$ cat src/rtl/reg_pipe_if.sv
// reg_pipe_if: upstream/downstream handshake and flush bundle for reg_pipe.
// The slave modport is the pipeline side; the master modport is the producer/consumer side.
interface reg_pipe_if #(
    parameter int WIDTH = 8
);
    logic             in_valid;
    logic [WIDTH-1:0] in_data;
    logic             in_ready;
    logic             out_valid;
    logic [WIDTH-1:0] out_data;
    logic             out_ready;
    logic             flush;

    modport master (
        output in_valid,
        output in_data,
        output out_ready,
        output flush,
        input  in_ready,
        input  out_valid,
        input  out_data
    );

    modport slave (
        input  in_valid,
        input  in_data,
        input  out_ready,
        input  flush,
        output in_ready,
        output out_valid,
        output out_data
    );
endinterface

$ cat src/rtl/reg_pipe.sv
// reg_pipe: DEPTH-stage valid/ready register pipeline with bubble collapse and synchronous flush.
// Define REG_PIPE_CNT_EN to add the count output (number of valid stages).
module reg_pipe #(
    parameter int               WIDTH   = 8,
    parameter int               DEPTH   = 4,
    parameter logic [WIDTH-1:0] RST_VAL = '0
) (
    input  logic      clk,
    input  logic      rst,
    reg_pipe_if.slave bus
`ifdef REG_PIPE_CNT_EN
    ,
    output logic [$clog2(DEPTH+1)-1:0] count
`endif
);
    // Handshake: a word crosses a boundary at a rising edge where the sender's valid and
    // the receiver's ready are both high; ready is never a function of valid.

    logic [DEPTH-1:0] v;
    logic [WIDTH-1:0] d [DEPTH];
    logic [DEPTH-1:0] adv;

    // A stage advances when the downstream takes the head word or any stage at or ahead of it is empty.
    always_comb begin : advance_chain
        logic tail_full;
        tail_full = 1'b1;
        adv       = '0;
        for (int i = DEPTH - 1; i >= 0; i--) begin
            tail_full = tail_full & v[i];
            adv[i]    = bus.out_ready | ~tail_full;
        end
    end

    assign bus.in_ready  = rst & adv[0];
    assign bus.out_valid = v[DEPTH-1];
    assign bus.out_data  = d[DEPTH-1];

    always_ff @(posedge clk) begin
        if (!rst || bus.flush) begin
            v <= '0;
            for (int i = 0; i < DEPTH; i++) begin
                d[i] <= RST_VAL;
            end
        end else begin
            if (adv[0]) begin
                v[0] <= bus.in_valid;
                d[0] <= bus.in_data;
            end
            for (int i = 1; i < DEPTH; i++) begin
                if (adv[i]) begin
                    v[i] <= v[i-1];
                    d[i] <= d[i-1];
                end
            end
        end
    end

`ifdef REG_PIPE_CNT_EN
    localparam int CW = $clog2(DEPTH + 1);

    logic in_xfer;
    logic out_xfer;

    assign in_xfer  = bus.in_valid & bus.in_ready;
    assign out_xfer = bus.out_valid & bus.out_ready;

    always_ff @(posedge clk) begin
        if (!rst || bus.flush) begin
            count <= '0;
        end else if (in_xfer && !out_xfer) begin
            count <= count + CW'(1);
        end else if (out_xfer && !in_xfer) begin
            count <= count - CW'(1);
        end
    end
`endif

`ifndef SYNTHESIS
    // A stalled head word must not change or vanish.
    hold_on_stall: assert property (@(posedge clk)
        (rst && !bus.flush && bus.out_valid && !bus.out_ready)
        |=> (bus.out_valid && $stable(bus.out_data)));

    no_ready_in_reset: assert property (@(posedge clk) !rst |-> !bus.in_ready);
`endif
endmodule

$ cat src/flat_wrapper.sv
// flat-port wrapper written by rule: the top's interface ports become plain ports
module reg_pipe_flat 
#(
    parameter int               WIDTH   = 8,
    parameter int               DEPTH   = 4,
    parameter logic [WIDTH-1:0] RST_VAL = '0
)
  (clk, rst, bus_in_valid, bus_in_data, bus_out_ready, bus_flush, bus_in_ready, bus_out_valid, bus_out_data);
  reg_pipe_if #(.WIDTH(WIDTH)) bus_i ();
  input  logic clk;
  input  logic rst;
  input wire logic [$bits(bus_i.in_valid)-1:0] bus_in_valid;
  input wire logic [$bits(bus_i.in_data)-1:0] bus_in_data;
  input wire logic [$bits(bus_i.out_ready)-1:0] bus_out_ready;
  input wire logic [$bits(bus_i.flush)-1:0] bus_flush;
  output wire logic [$bits(bus_i.in_ready)-1:0] bus_in_ready;
  output wire logic [$bits(bus_i.out_valid)-1:0] bus_out_valid;
  output wire logic [$bits(bus_i.out_data)-1:0] bus_out_data;
  assign bus_i.in_valid = bus_in_valid;
  assign bus_i.in_data = bus_in_data;
  assign bus_i.out_ready = bus_out_ready;
  assign bus_i.flush = bus_flush;
  assign bus_in_ready = bus_i.in_ready;
  assign bus_out_valid = bus_i.out_valid;
  assign bus_out_data = bus_i.out_data;
  reg_pipe #(.WIDTH(WIDTH), .DEPTH(DEPTH), .RST_VAL(RST_VAL)) u_core (.clk(clk), .rst(rst), .bus(bus_i));
endmodule
$ cat config.mk
export PLATFORM = asap7
export DESIGN_NAME = reg_pipe_flat
export DESIGN_NICKNAME = d
export VERILOG_FILES = /design/src/rtl/reg_pipe_if.sv /design/src/rtl/reg_pipe.sv /design/src/flat_wrapper.sv
export SDC_FILE = /design/constraint.sdc
export NUM_CORES = 1
export LEC_CHECK = 0
export BUFFER_PORTS_ARGS = -buffer_cell BUFx3_ASAP7_75t_R
export CAP_MARGIN = 25
export CORE_MARGIN = 1
export CORE_UTILIZATION = 45
export CORNER = TC
export DETAILED_ROUTE_END_ITERATION = 16
export GPL_TIMING_DRIVEN = 0
export PLACE_DENSITY = 0.75
export SYNTH_ARGS = -nofsm -noshare
export SYNTH_HDL_FRONTEND = slang
export SYNTH_SLANG_ARGS = --single-unit
$ cat constraint.sdc
# times in ps, capacitances in fF
create_clock -name clk -period 260 [get_ports clk]
set_input_delay 39 -clock clk [delete_from_list [all_inputs] [get_ports clk]]
set_output_delay 39 -clock clk [all_outputs]
set_load 5 [all_outputs]
==> results.md, run 1 <==
- Summed over all nets, wire length on M4 after detailed routing comes to around 31 µm.
- In this run, the combinational gates consume under 10% of the power.
- TritonCTS created 5 clock buffers.
- The switching share of power is ~22%.
- The die outline area is 77.97 µm².
- The final clock period utilization by the worst path is a little over nine tenths.
- Setup repair after global routing left no endpoint under its margin.
- The aggregate global routing overflow is 0.
- Clock tree synthesis found a total of 36 sinks.
- Using the TritonRoute via totals, the vias-per-cell ratio works out to 5.191.
- The total area inside the core boundary comes to between 40 and 50 µm².
- The sort of element at the end of the critical path is an output pin.
- The detail route stage leaves a number of antenna-violating nets equal to 0.
- In the final design database the tool counted about 200 nets.
- The weighted congestion at the end of routability-driven global placement is approximately 0.47.
- The power per standard cell area is roughly 11000 nW/µm².
- For the final database, setup skew stands at between 4 and 5 ps.
- The clock network burns 31.4% of the power.
- At the pin with the least slew margin, the transition time is 89.44 ps.
- The first-pass GRT wire length is ~510 µm.
- The starting DRC count in detailed routing is 7.
- Clock latency on the worst-skew pair, taken at its later pin, is just over 50 ps.
- Synthesis produced a netlist whose cell count is approximately 160.
- Summed over all cells, the static leakage comes to between 20 and 30 nW.
- Global routing consumed, over all layers together, approximately 5.2% of the routing resources.
- The synthesized netlist occupies a cell area of around 21 µm².
- The number of antenna diodes in the final layout is 0.
- The cell at the root of the clock tree is BUFx2_ASAP7_75t_R.
- The number of I/O port buffers is 22.
- For the final routed database, the setup TNS stands at 0 ps.
- Power comes to roughly 270 µW.
- The clock passes through at most 2 buffers.
- The share of cells above drive strength 1 is 46.07%.
- The first-pass iteration count of the detailed router is 2.
- The number of hold-slack violations in the final timing report was 0.
- The initial utilization of the core area, before any placement, comes to between 40 and 50%.
- The CTS tree is done.
- The min-delay analysis places its worst path in the category input pin to flip-flop.
- The H-tree was split into 2 levels.
- The sort of element at the start of the critical path is a flip-flop.
- The type of the setup path with the least slack is flip-flop to output pin.
- For this run, design rule violations remaining after detail routing come to 0.
- The number of global-route vias before repair came to around 1300.
- Setup violations remaining at the end of the flow were counted as 0.
- Cell internal power was estimated by the tool at approximately 210 µW.
- The number of hold buffers added after cts is 0.
- For this design the total switching power over the nets is ~60 µW.
- After clock tree synthesis, the clock-pin slew on the worst setup and hold paths is 31 ps.
- The number of slew-limit violations in the final report is 0.
- STA puts the critical path data required time at 221 ps.
- Dividing the detail-routed wire length by the instance count gives around 1.2 µm.
- The length of routed wiring on M2 is around 110 µm.
- The sequential group share of total power is 62.5%.
- In this run the worst path has a maximum fanout of 2.
- The number of cell rows is 25.
- In this run, synthesis produced a sequential element count of 36.
- The largest vdd supply drop is ~0.0022 V.
- Data on the critical path arrives at its endpoint at 210 ps.
- The HPWL after detailed placement is between 200 and 250 µm.
- The run finished with clean final reports.
- The routed length on M3 is roughly 140 µm.
- Measured along the x axis, the die boundary spans about 8.8 µm.
- The number of different library cells used by synthesis comes to 18.
- Synthesis produced a netlist with a net count of 170.
- Entering global routing, the biggest net connects 11 pins.
- Leaving out fill and tap cells, the most frequent cells in the layout are INVx1_ASAP7_75t_R, DFFHQNx1_ASAP7_75t_R, BUFx3_ASAP7_75t_R.
- The sequential cell area fraction in the yosys report is approximately 50%.
- The detailed-route wire length is 283 µm.
- For this run, the number of Yosys warnings is 1.
- Derived from the worst setup path, the maximum achievable clock frequency is between 4 and 5 GHz.
- The floorplan step set the die height to a little under 9 µm.
- The clock period minus final worst setup slack is around 250 ps.
- The average cell area after synthesis is 0.1337 µm².
- The total of max-cap violations is 0.
- The total via count after detailed routing is ~1300.
- The count of boundary I/O pins is 23.
- The area growth from synthesis to layout is 21.32%.
- Signal routing reaches up to M5.
- The worst pin sits at a relative slew slack of between 70 and 80%.
metrics by stage:
| step | util, % | hold slack, ps | setup slack [ps] | area, µm² | instances |
|---|---|---|---|---|---|
| finish | 55.46 | 4.762 | 10.62 | 25.47 | 241 |
| global route | 55.46 | 0.6897 | 0.3401 | 25.47 | 241 |
| CTS | 55.65 | 3.854 | 0.5590 | 25.56 | 242 |
| global placement | 53.08 | 52.16 | 37.73 | 24.38 | 229 |
| floorplan | - | 49.86 | 52.85 | 21.00 | 157 |
| detailed placement | 53.08 | 52.49 | 33.07 | 24.38 | 229 |
registers in the layout, summed over array words and instances (netlist names):
name / cells
u_core.d: 32
u_core.v: 4
power by group through the flow:
| stage | clock network [mW] | logic, mW | registers [mW] |
|---|---|---|---|
| floorplan | 0 | 0.00919 | 0.175 |
| global placement | 0 | 0.0149 | 0.175 |
| detailed placement | 0 | 0.0152 | 0.175 |
| CTS | 0.0852 | 0.0164 | 0.167 |
| global route | 0.0896 | 0.0172 | 0.167 |
| finish | 0.0840 | 0.0164 | 0.167 |
area by class of cell:
class,instances,area [µm²]
Tap cell,50,1.458
Sequential cell,36,10.50
Timing Repair Buffer,27,2.420
Clock buffer,8,0.6269
Multi-Input combinational cell,69,7.625
Buffer,15,1.268
Fill cell,260,20.46
Inverter,36,1.575
timing repair:
item,in CTS,in global routing
setup buffers,5,0
hold endpoints to repair,0,0
pin swaps,1,1
resized for setup,3,0
endpoints found under the setup margin,1,1
worst paths after layout:
| path | startpoint | end | slack, ps | cells past startpoint |
|---|---|---|---|---|
| setup / recovery | u_core.v[3] | bus_in_ready | 11 | 3 |
| hold / removal | bus_in_valid | u_core.v[0] | 5 | 2 |
| setup reg to reg | u_core.v[3] | u_core.d[0][14] | 33 | 6 |
| hold reg to reg | u_core.d[0][10] | u_core.d[0][18] | 49 | 1 |
logic make-up (layout without fill, tap and decap cells):
kind of cell / after synthesis / after routing / share of synthesized area, %
buffers and inverters: 52 / 86 / 13.96
AO/OA/AOI/OAI: 37 / 37 / 22.08
AND/OR/NAND/NOR: 32 / 32 / 13.96
flip-flops: 36 / 36 / 50.00
synthesized netlist by cell type:
library cell / number / area, µm²
DFFHQNx1_ASAP7_75t_R: 36 / 10.50
INVx1_ASAP7_75t_R: 36 / 1.575
OA211x2_ASAP7_75t_R: 24 / 2.799
NAND2x1_ASAP7_75t_R: 17 / 1.487
BUFx2_ASAP7_75t_R: 11 / 0.8019
OAI22x1_ASAP7_75t_R: 8 / 1.166
OR2x2_ASAP7_75t_R: 8 / 0.6998
BUFx3_ASAP7_75t_R: 3 / 0.2624
AND2x2_ASAP7_75t_R: 2 / 0.1750
BUFx6f_ASAP7_75t_R: 2 / 0.2916
OA21x2_ASAP7_75t_R: 2 / 0.2041
OR5x1_ASAP7_75t_R: 2 / 0.2333
AO211x2_ASAP7_75t_R: 1 / 0.2333
AOI21x1_ASAP7_75t_R: 1 / 0.1166
NOR2x1_ASAP7_75t_R: 1 / 0.08748
NOR2x2_ASAP7_75t_R: 1 / 0.1458
OAI21x1_ASAP7_75t_R: 1 / 0.1166
OR4x1_ASAP7_75t_R: 1 / 0.1021
critical path, stage by stage (launching register included):
cell and delay, ps:
DFFHQNx1_ASAP7_75t_R 59, OR5x1_ASAP7_75t_R 57, AND2x4_ASAP7_75t_R 24, BUFx6f_ASAP7_75t_R 18
metal layers:
| layer | track usage [%] | vias to the layer above |
|---|---|---|
| M1 | - | 562 |
| M5 | 2.121 | 0 |
| M3 | 10.30 | 37 |
| M2 | 9.305 | 640 |
| M4 | 3.781 | 12 |
| M7 | 0 | - |
| M6 | 0 | 0 |
No activity file was read; power rests on OpenSTA's default activity.
==> inputs of run 2 (changes only) <==
CORE_ASPECT_RATIO = 1.2   (was default)
==> results.md, run 2 (synthesis results as in run 1) <==
- The run finished with clean final reports.
- The overall track demand over capacity in global routing is 5.109% (-0.093 points).
- The detailed-route wire length is 280 µm (-1.1%).
- The number of slew-limit violations in the final report is 0 (unchanged).
- The number of vias per cell after detailed routing is 5.130 (-1.2%).
- The maximum count of clock buffers along a single path is 2 (unchanged).
- The cell sitting at the root of the clock tree is a BUFx2_ASAP7_75t_R.
- The remaining antenna violation count after routing is 0 (unchanged).
- The total placed instance area is 24.49 µm² (+0.48%).
- The starting DRC count in detailed routing is 29 (+22).
- The total of max-cap violations is 0 (unchanged).
- The antenna diode instance count is 0 (unchanged).
- Setup repair after global routing left no endpoint under its margin.
- The CTS tree is done.
- The flip-flop count of the largest register after layout is 32 (unchanged).
- The first-pass GRT wire length is 502 µm (-1.6%).
- The die boundary width is 8.235 µm (-6.7%).
- The detailed-placement wirelength estimate came to 222.6 µm (+0.82%).
- The number of H-tree levels is 2 (unchanged).
- The worst-margin pin slew is 89.28 ps (-0.1563 ps).
- The die span in y is 9.482 µm (+7.4%).
- The total non-filler cell area in the finished layout is 26.11 µm² (+2.5%).
- The insertion delay to the later sink of the worst-skew pair is 53 ps (+2 ps).
- The total CTS buffers is 5 (unchanged).
- The pin count of the biggest net entering global routing came to 13 (+2).
- The critical path in this run is classified as flip-flop to output pin.
- The die outline area is 78.08 µm² (+0.15%).
- The clock transition at the registers of the reported paths came to 37 ps (+5 ps).
- The number of hold-slack violations in the final timing report is 0 (unchanged).
- The power per standard cell area is 12060 nW/µm² (+15%).
- The standby leakage power is 25.92 nW (+3.6%).
- The tightest hold margin is 9.435 ps (+4.673 ps).
- The register with the most flip-flops in the final layout is u_core.d.
- The DRC violations left is 0 (unchanged).
- The final core area utilization is 58.19% (+2.7 points).
- The number of I/O port buffers is 22 (unchanged).
- The clock period minus final worst setup slack is 250.0 ps (+0.6392 ps).
- The net count of the finished layout was 204 (+0.49%).
- In the final layout, the registers with the most flip-flops are u_core.d (32), u_core.v (4).
- The aggregate global routing overflow came to 0 (unchanged).
- The tightest min-delay check is of the input pin to flip-flop type.
- The worst slew slack as a fraction of its limit was 72.10% (about the same).
- The largest vdd supply drop is 0.003459 V (+60%).
- The sort of element at the start of the critical path is a flip-flop.
- The average detailed-routed wire length per instance is 1.138 µm (-3.1%).
- The count of boundary I/O pins is 23 (unchanged).
- The final setup violation count was 0 (unchanged).
- The total design power is 315.0 µW (+18%).
- From synthesis to final layout, the design area changed by 24.38%.
- The final setup skew is 5.868 ps (+1.292 ps).
- The top cell types in the final layout, fill and taps aside, are INVx1_ASAP7_75t_R, DFFHQNx1_ASAP7_75t_R, BUFx3_ASAP7_75t_R.
- The count of fill cells added during filler insertion is 233 (-10%).
- The total clock sinks came to 36 (unchanged).
- The fmax is 4.000 GHz (-0.26%).
- The first-pass iteration count of the detailed router was 3 (+1).
- The minimum setup slack in the final design is 9.980 ps (-0.6392 ps).
- The sort of element at the end of the critical path is an output pin.
- The weighted congestion at the end of routability-driven global placement was 0.4740 (+0.19%).
- The maximum fanout along the worst path is 2 (unchanged).
- The final clock period utilization by the worst path came to 96.16% (+0.25 points).
- The number of global-route vias before repair is 1273 (-2.2%).
- The share of cells above drive strength 1 is 46.35% (+0.28 points).
- The data arrival time at the worst-slack endpoint came to 211 ps (about the same).
- The core outline area is 44.88 µm² (-2.3%).
- The worst setup slack after placement is 36.72 ps (+3.656 ps).
- The number of cell rows was 27 (+8.0%).
- The required arrival time at the worst endpoint is 221 ps (about the same).
- The initial cell density of the core is 46.78% (+1.1 points).
- The total via count after detailed routing is 1262 (+0.88%).
==> run 2: cell count changes in the layout (fill, tap and decap cells not counted) <==
| cell | before | now |
|---|---|---|
| BUFx10_ASAP7_75t_R | 0 | 1 |
| BUFx2_ASAP7_75t_R | 18 | 17 |
| BUFx24_ASAP7_75t_R | 0 | 1 |
| BUFx4f_ASAP7_75t_R | 1 | 0 |
| INVx3_ASAP7_75t_R | 0 | 1 |
==> run 2: path summary, 6_finish.rpt <==
check / from / cells past startpoint / to / slack (ps)
setup / recovery: u_core.v[3] / 3 / bus_in_ready / 10
hold / removal: bus_in_data[3] / 2 / u_core.d[0][3] / 9
setup reg to reg: u_core.v[3] / 6 / u_core.d[0][14] / 34
hold reg to reg: u_core.d[0][9] / 1 / u_core.d[0][17] / 49
==> run 2: metal layers <==
layer | wire length (µm) | up-vias | track usage (%)
M6 | 0 | 0 | 0
M7 | 0 | - | 0
M2 | 106 | 643 | 9.284
M1 | - | 564 | -
M4 | 23 | 11 | 2.552
M3 | 137 | 44 | 10.46
M5 | 12 | 0 | 2.747
==> run 2: power by group <==
group | internal (mW) | switching [mW]
clock | 0.0752 | 0.0561
combinational | 0.00960 | 0.00697
sequential | 0.165 | 0.00184
==> run 2: worst max-delay path, cell delays in order, from the launching register on <==
cell                  delay (ps)
DFFHQNx1_ASAP7_75t_R          61
OR5x1_ASAP7_75t_R             56
AND2x4_ASAP7_75t_R            24
BUFx6f_ASAP7_75t_R            18
==> run 2: timing repair <==
item                       4_1_cts  5_1_grt
gates resized for setup          3        0
gates cloned                     0        0
setup buffers                    5        0
hold buffers                     0        1
pin swaps                        1        1
hold endpoints to repair         0        1
setup endpoints to repair        1        1
==> run 2: metrics by stage <==
stage | setup TNS [ps] | std cells
6_report | 0 | 246
5_1_grt | 0 | 246
4_1_cts | -0.9013 | 246
3_5_place_dp | 0 | 233
3_3_place_gp | 0 | 233
2_1_floorplan | 0 | 157
==> run 2: area by class of cell <==
cell class / count / area [µm²] / share of cell area [%]
Buffer: 15 / 1.268 / 4.858
Clock buffer: 7 / 1.006 / 3.853
Clock inverter: 1 / 0.07290 / 0.2792
Inverter: 36 / 1.575 / 6.030
Multi-Input combinational cell: 69 / 7.625 / 29.20
Sequential cell: 36 / 10.50 / 40.20
Tap cell: 54 / 1.575 / 6.030
Timing Repair Buffer: 28 / 2.493 / 9.548
==> inputs of run 3 (changes only) <==
ABC_CLOCK_PERIOD_IN_PS = 260   (was default)
CORE_UTILIZATION = 56   (was 45)
PLACE_DENSITY = 0.87   (was 0.75)
SLEW_MARGIN = 40   (was default)
==> results.md, run 3 (synthesis results as in run 1) <==
- The largest registers in the layout are u_core.d (32), u_core.v (4).
- The weighted congestion at the end of routability-driven global placement is 0.4796 (+1.2%).
- The maximum fanout along the worst path came to 2 (unchanged).
- The number of hold-slack violations in the final timing report is 0 (unchanged).
- In this run the clock root is driven by a BUFx2_ASAP7_75t_R.
- The detailed-placement wirelength estimate is 222.7 µm (about the same).
- The antenna diode instance count came to 0 (unchanged).
- The number of global-route vias before repair is 1246 (-2.1%).
- The clock transition at the registers of the reported paths is 33 ps (-3 ps).
- Setup repair after global routing left no endpoint under its margin.
- The total of max-cap violations is 0 (unchanged).
- The fmax was 3.982 GHz (-0.44%).
- The number of I/O port buffers is 22 (unchanged).
- The standby leakage power came to 25.38 nW (-2.1%).
- The worst register-to-register path ends at u_core.d[0][14].
- The tightest hold margin was 11.83 ps (+2.395 ps).
- The number of instances on the worst hold path came to 2 (unchanged).
- The average detailed-routed wire length per instance was 1.162 µm (+2.1%).
- The number of cell rows is 24 (-11%).
- The critical path is of the flip-flop to output pin type.
- The net count of the finished layout came to 205 (+0.49%).
- The worst-margin pin slew came to 91.77 ps (+2.488 ps).
- The remaining antenna violation count after routing is 0 (unchanged).
- The core outline area is 36.04 µm² (-20%).
- The wire length on M4 is 22 µm (-4.3%).
- The total non-filler cell area in the finished layout is 25.62 µm² (-1.9%).
- The worst slew slack as a fraction of its limit is 71.32% (-0.78 points).
- The total placed instance area is 24.32 µm² (-0.71%).
- The share of cells above drive strength 1 was 46.63% (+0.28 points).
- The total clock sinks is 36 (unchanged).
- The die span in y came to 8.707 µm (-8.2%).
- The worst setup path is launched from a flip-flop.
- The total design power is 272.2 µW (-14%).
- The sort of element at the end of the critical path is an output pin.
- The critical register-to-register path startpoint is u_core.v[3].
- The run finished with clean final reports.
- The die outline area came to 66.08 µm² (-15%).
- The number of slew-limit violations in the final report was 0 (unchanged).
- The library cells used most frequently in the layout, excluding fill and tap cells, are INVx1_ASAP7_75t_R, DFFHQNx1_ASAP7_75t_R, BUFx3_ASAP7_75t_R.
- The aggregate global routing overflow is 0 (unchanged).
- The data arrival time at the worst-slack endpoint is 212 ps (about the same).
- The largest register by flop count is u_core.d.
- The detailed-route wire length came to 280 µm (unchanged).
- The flip-flop count of the largest register after layout is 32 (unchanged).
- The final setup skew is 4.773 ps (-1.096 ps).
- The count of fill cells added during filler insertion was 176 (-24%).
- The power per standard cell area is 10630 nW/µm² (-12%).
- The number of H-tree levels was 2 (unchanged).
- The total CTS buffers is 5 (unchanged).
- The CTS tree is done.
- The length of routed wiring on M2 is 102 µm (-3.8%).
- The starting DRC count in detailed routing is 8 (-72%).
- The class of the most critical hold timing path is input pin to flip-flop.
- The number of vias per cell after detailed routing is 5.307 (+3.4%).
- The final clock period utilization by the worst path is 96.58% (+0.42 points).
- The initial cell density of the core was 58.25% (+11 points).
- The routed length on M3 is 142 µm (+3.6%).
- The largest vdd supply drop was 0.005826 V (+68%).
- The overall track demand over capacity in global routing is 5.608% (+0.50 points).
- The clock period minus final worst setup slack is 251.1 ps (+1.093 ps).
- The insertion delay to the later sink of the worst-skew pair is 52 ps (about the same).
- The worst reg2reg path depth was 6 (unchanged).
- The final setup violation count is 0 (unchanged).
- From synthesis to final layout, the design area changed by 22.02%.
- The final core area utilization is 71.08% (+13 points).
- The DRC violations left was 0 (unchanged).
- The total via count after detailed routing is 1279 (+1.3%).
- The first-pass iteration count of the detailed router was 2 (-1).
- The first-pass GRT wire length is 479 µm (-4.6%).
- The slack of the worst reg-to-reg path is 32 ps (-2 ps).
- The die boundary width is 7.589 µm (-7.8%).
- The startpoint of the most critical hold path is bus_in_data[4].
- The pin count of the biggest net entering global routing is 12 (-1).
- The required arrival time at the worst endpoint is 221 ps (about the same).
- The maximum count of clock buffers along a single path was 2 (unchanged).
- The count of boundary I/O pins is 23 (unchanged).
- For hold timing, the worst endpoint is u_core.d[0][4].
-- run 3: cell types whose count changed in the layout (fill, tap and decap cells not counted), sizes merged --
cell	previous run	this run
BUF	50	51
-- run 3: worst max path at each step --
stage                            from         endpoint
final                     u_core.v[3]     bus_in_ready
after floorplan           u_core.v[3]  u_core.d[0][14]
after global routing      u_core.v[3]     bus_in_ready
after CTS                 u_core.v[3]     bus_in_ready
after detailed placement  u_core.v[3]     bus_in_ready
after global placement    u_core.v[3]     bus_in_ready
-- run 3: stage by stage --
step	worst slack, ps	instances	setup TNS, ps
floorplan	52.85	157	0
global placement	37.93	227	0
detailed placement	36.81	227	0
CTS	-1.147	240	-1.147
global route	1.097	241	0
finish	8.887	241	0
-- run 3: worst max-delay path, cell delays in order (launching register included) --
cell and delay (ps):
DFFHQNx1_ASAP7_75t_R 61, OR5x1_ASAP7_75t_R 57, AND2x4_ASAP7_75t_R 24, BUFx6f_ASAP7_75t_R 18
-- run 3: power by group --
part | switching [mW] | internal, mW | total, mW
Clock | 0.0533 | 0.0351 | 0.0884
Sequential | 0.00181 | 0.165 | 0.167
Combinational | 0.00703 | 0.00960 | 0.0166
-- run 3: layout make-up --
cell class              instances  area [µm²]  area share [%]
clock inverters                 1     0.07290          0.2846
flip-flops and latches         36       10.50           40.98
repair buffers                 29       2.581           10.07
well taps                      48       1.400           5.464
clock buffers                   7      0.5978           2.334
multi-input cells              69       7.625           29.77
inverters                      36       1.575           6.147
plain buffers                  15       1.268           4.952
-- run 3: metal layers --
| layer | up-vias | GRT usage (%) | part of all wire, % |
|---|---|---|---|
| M7 | - | 0 | 0 |
| M6 | 0 | 0 | 0 |
| M5 | 0 | 3.371 | 4.3 |
| M4 | 16 | 2.928 | 7.9 |
| M3 | 55 | 11.69 | 51 |
| M2 | 642 | 9.410 | 36 |
| M1 | 566 | - | - |
-- run 3: repair_timing --
item	CTS	global route
setup buffers	5	1
hold buffers	0	1
setup endpoints to repair	1	1
endpoints found under the hold margin	0	1
cloned	0	0
gates resized for setup	3	0
pin swaps	1	1
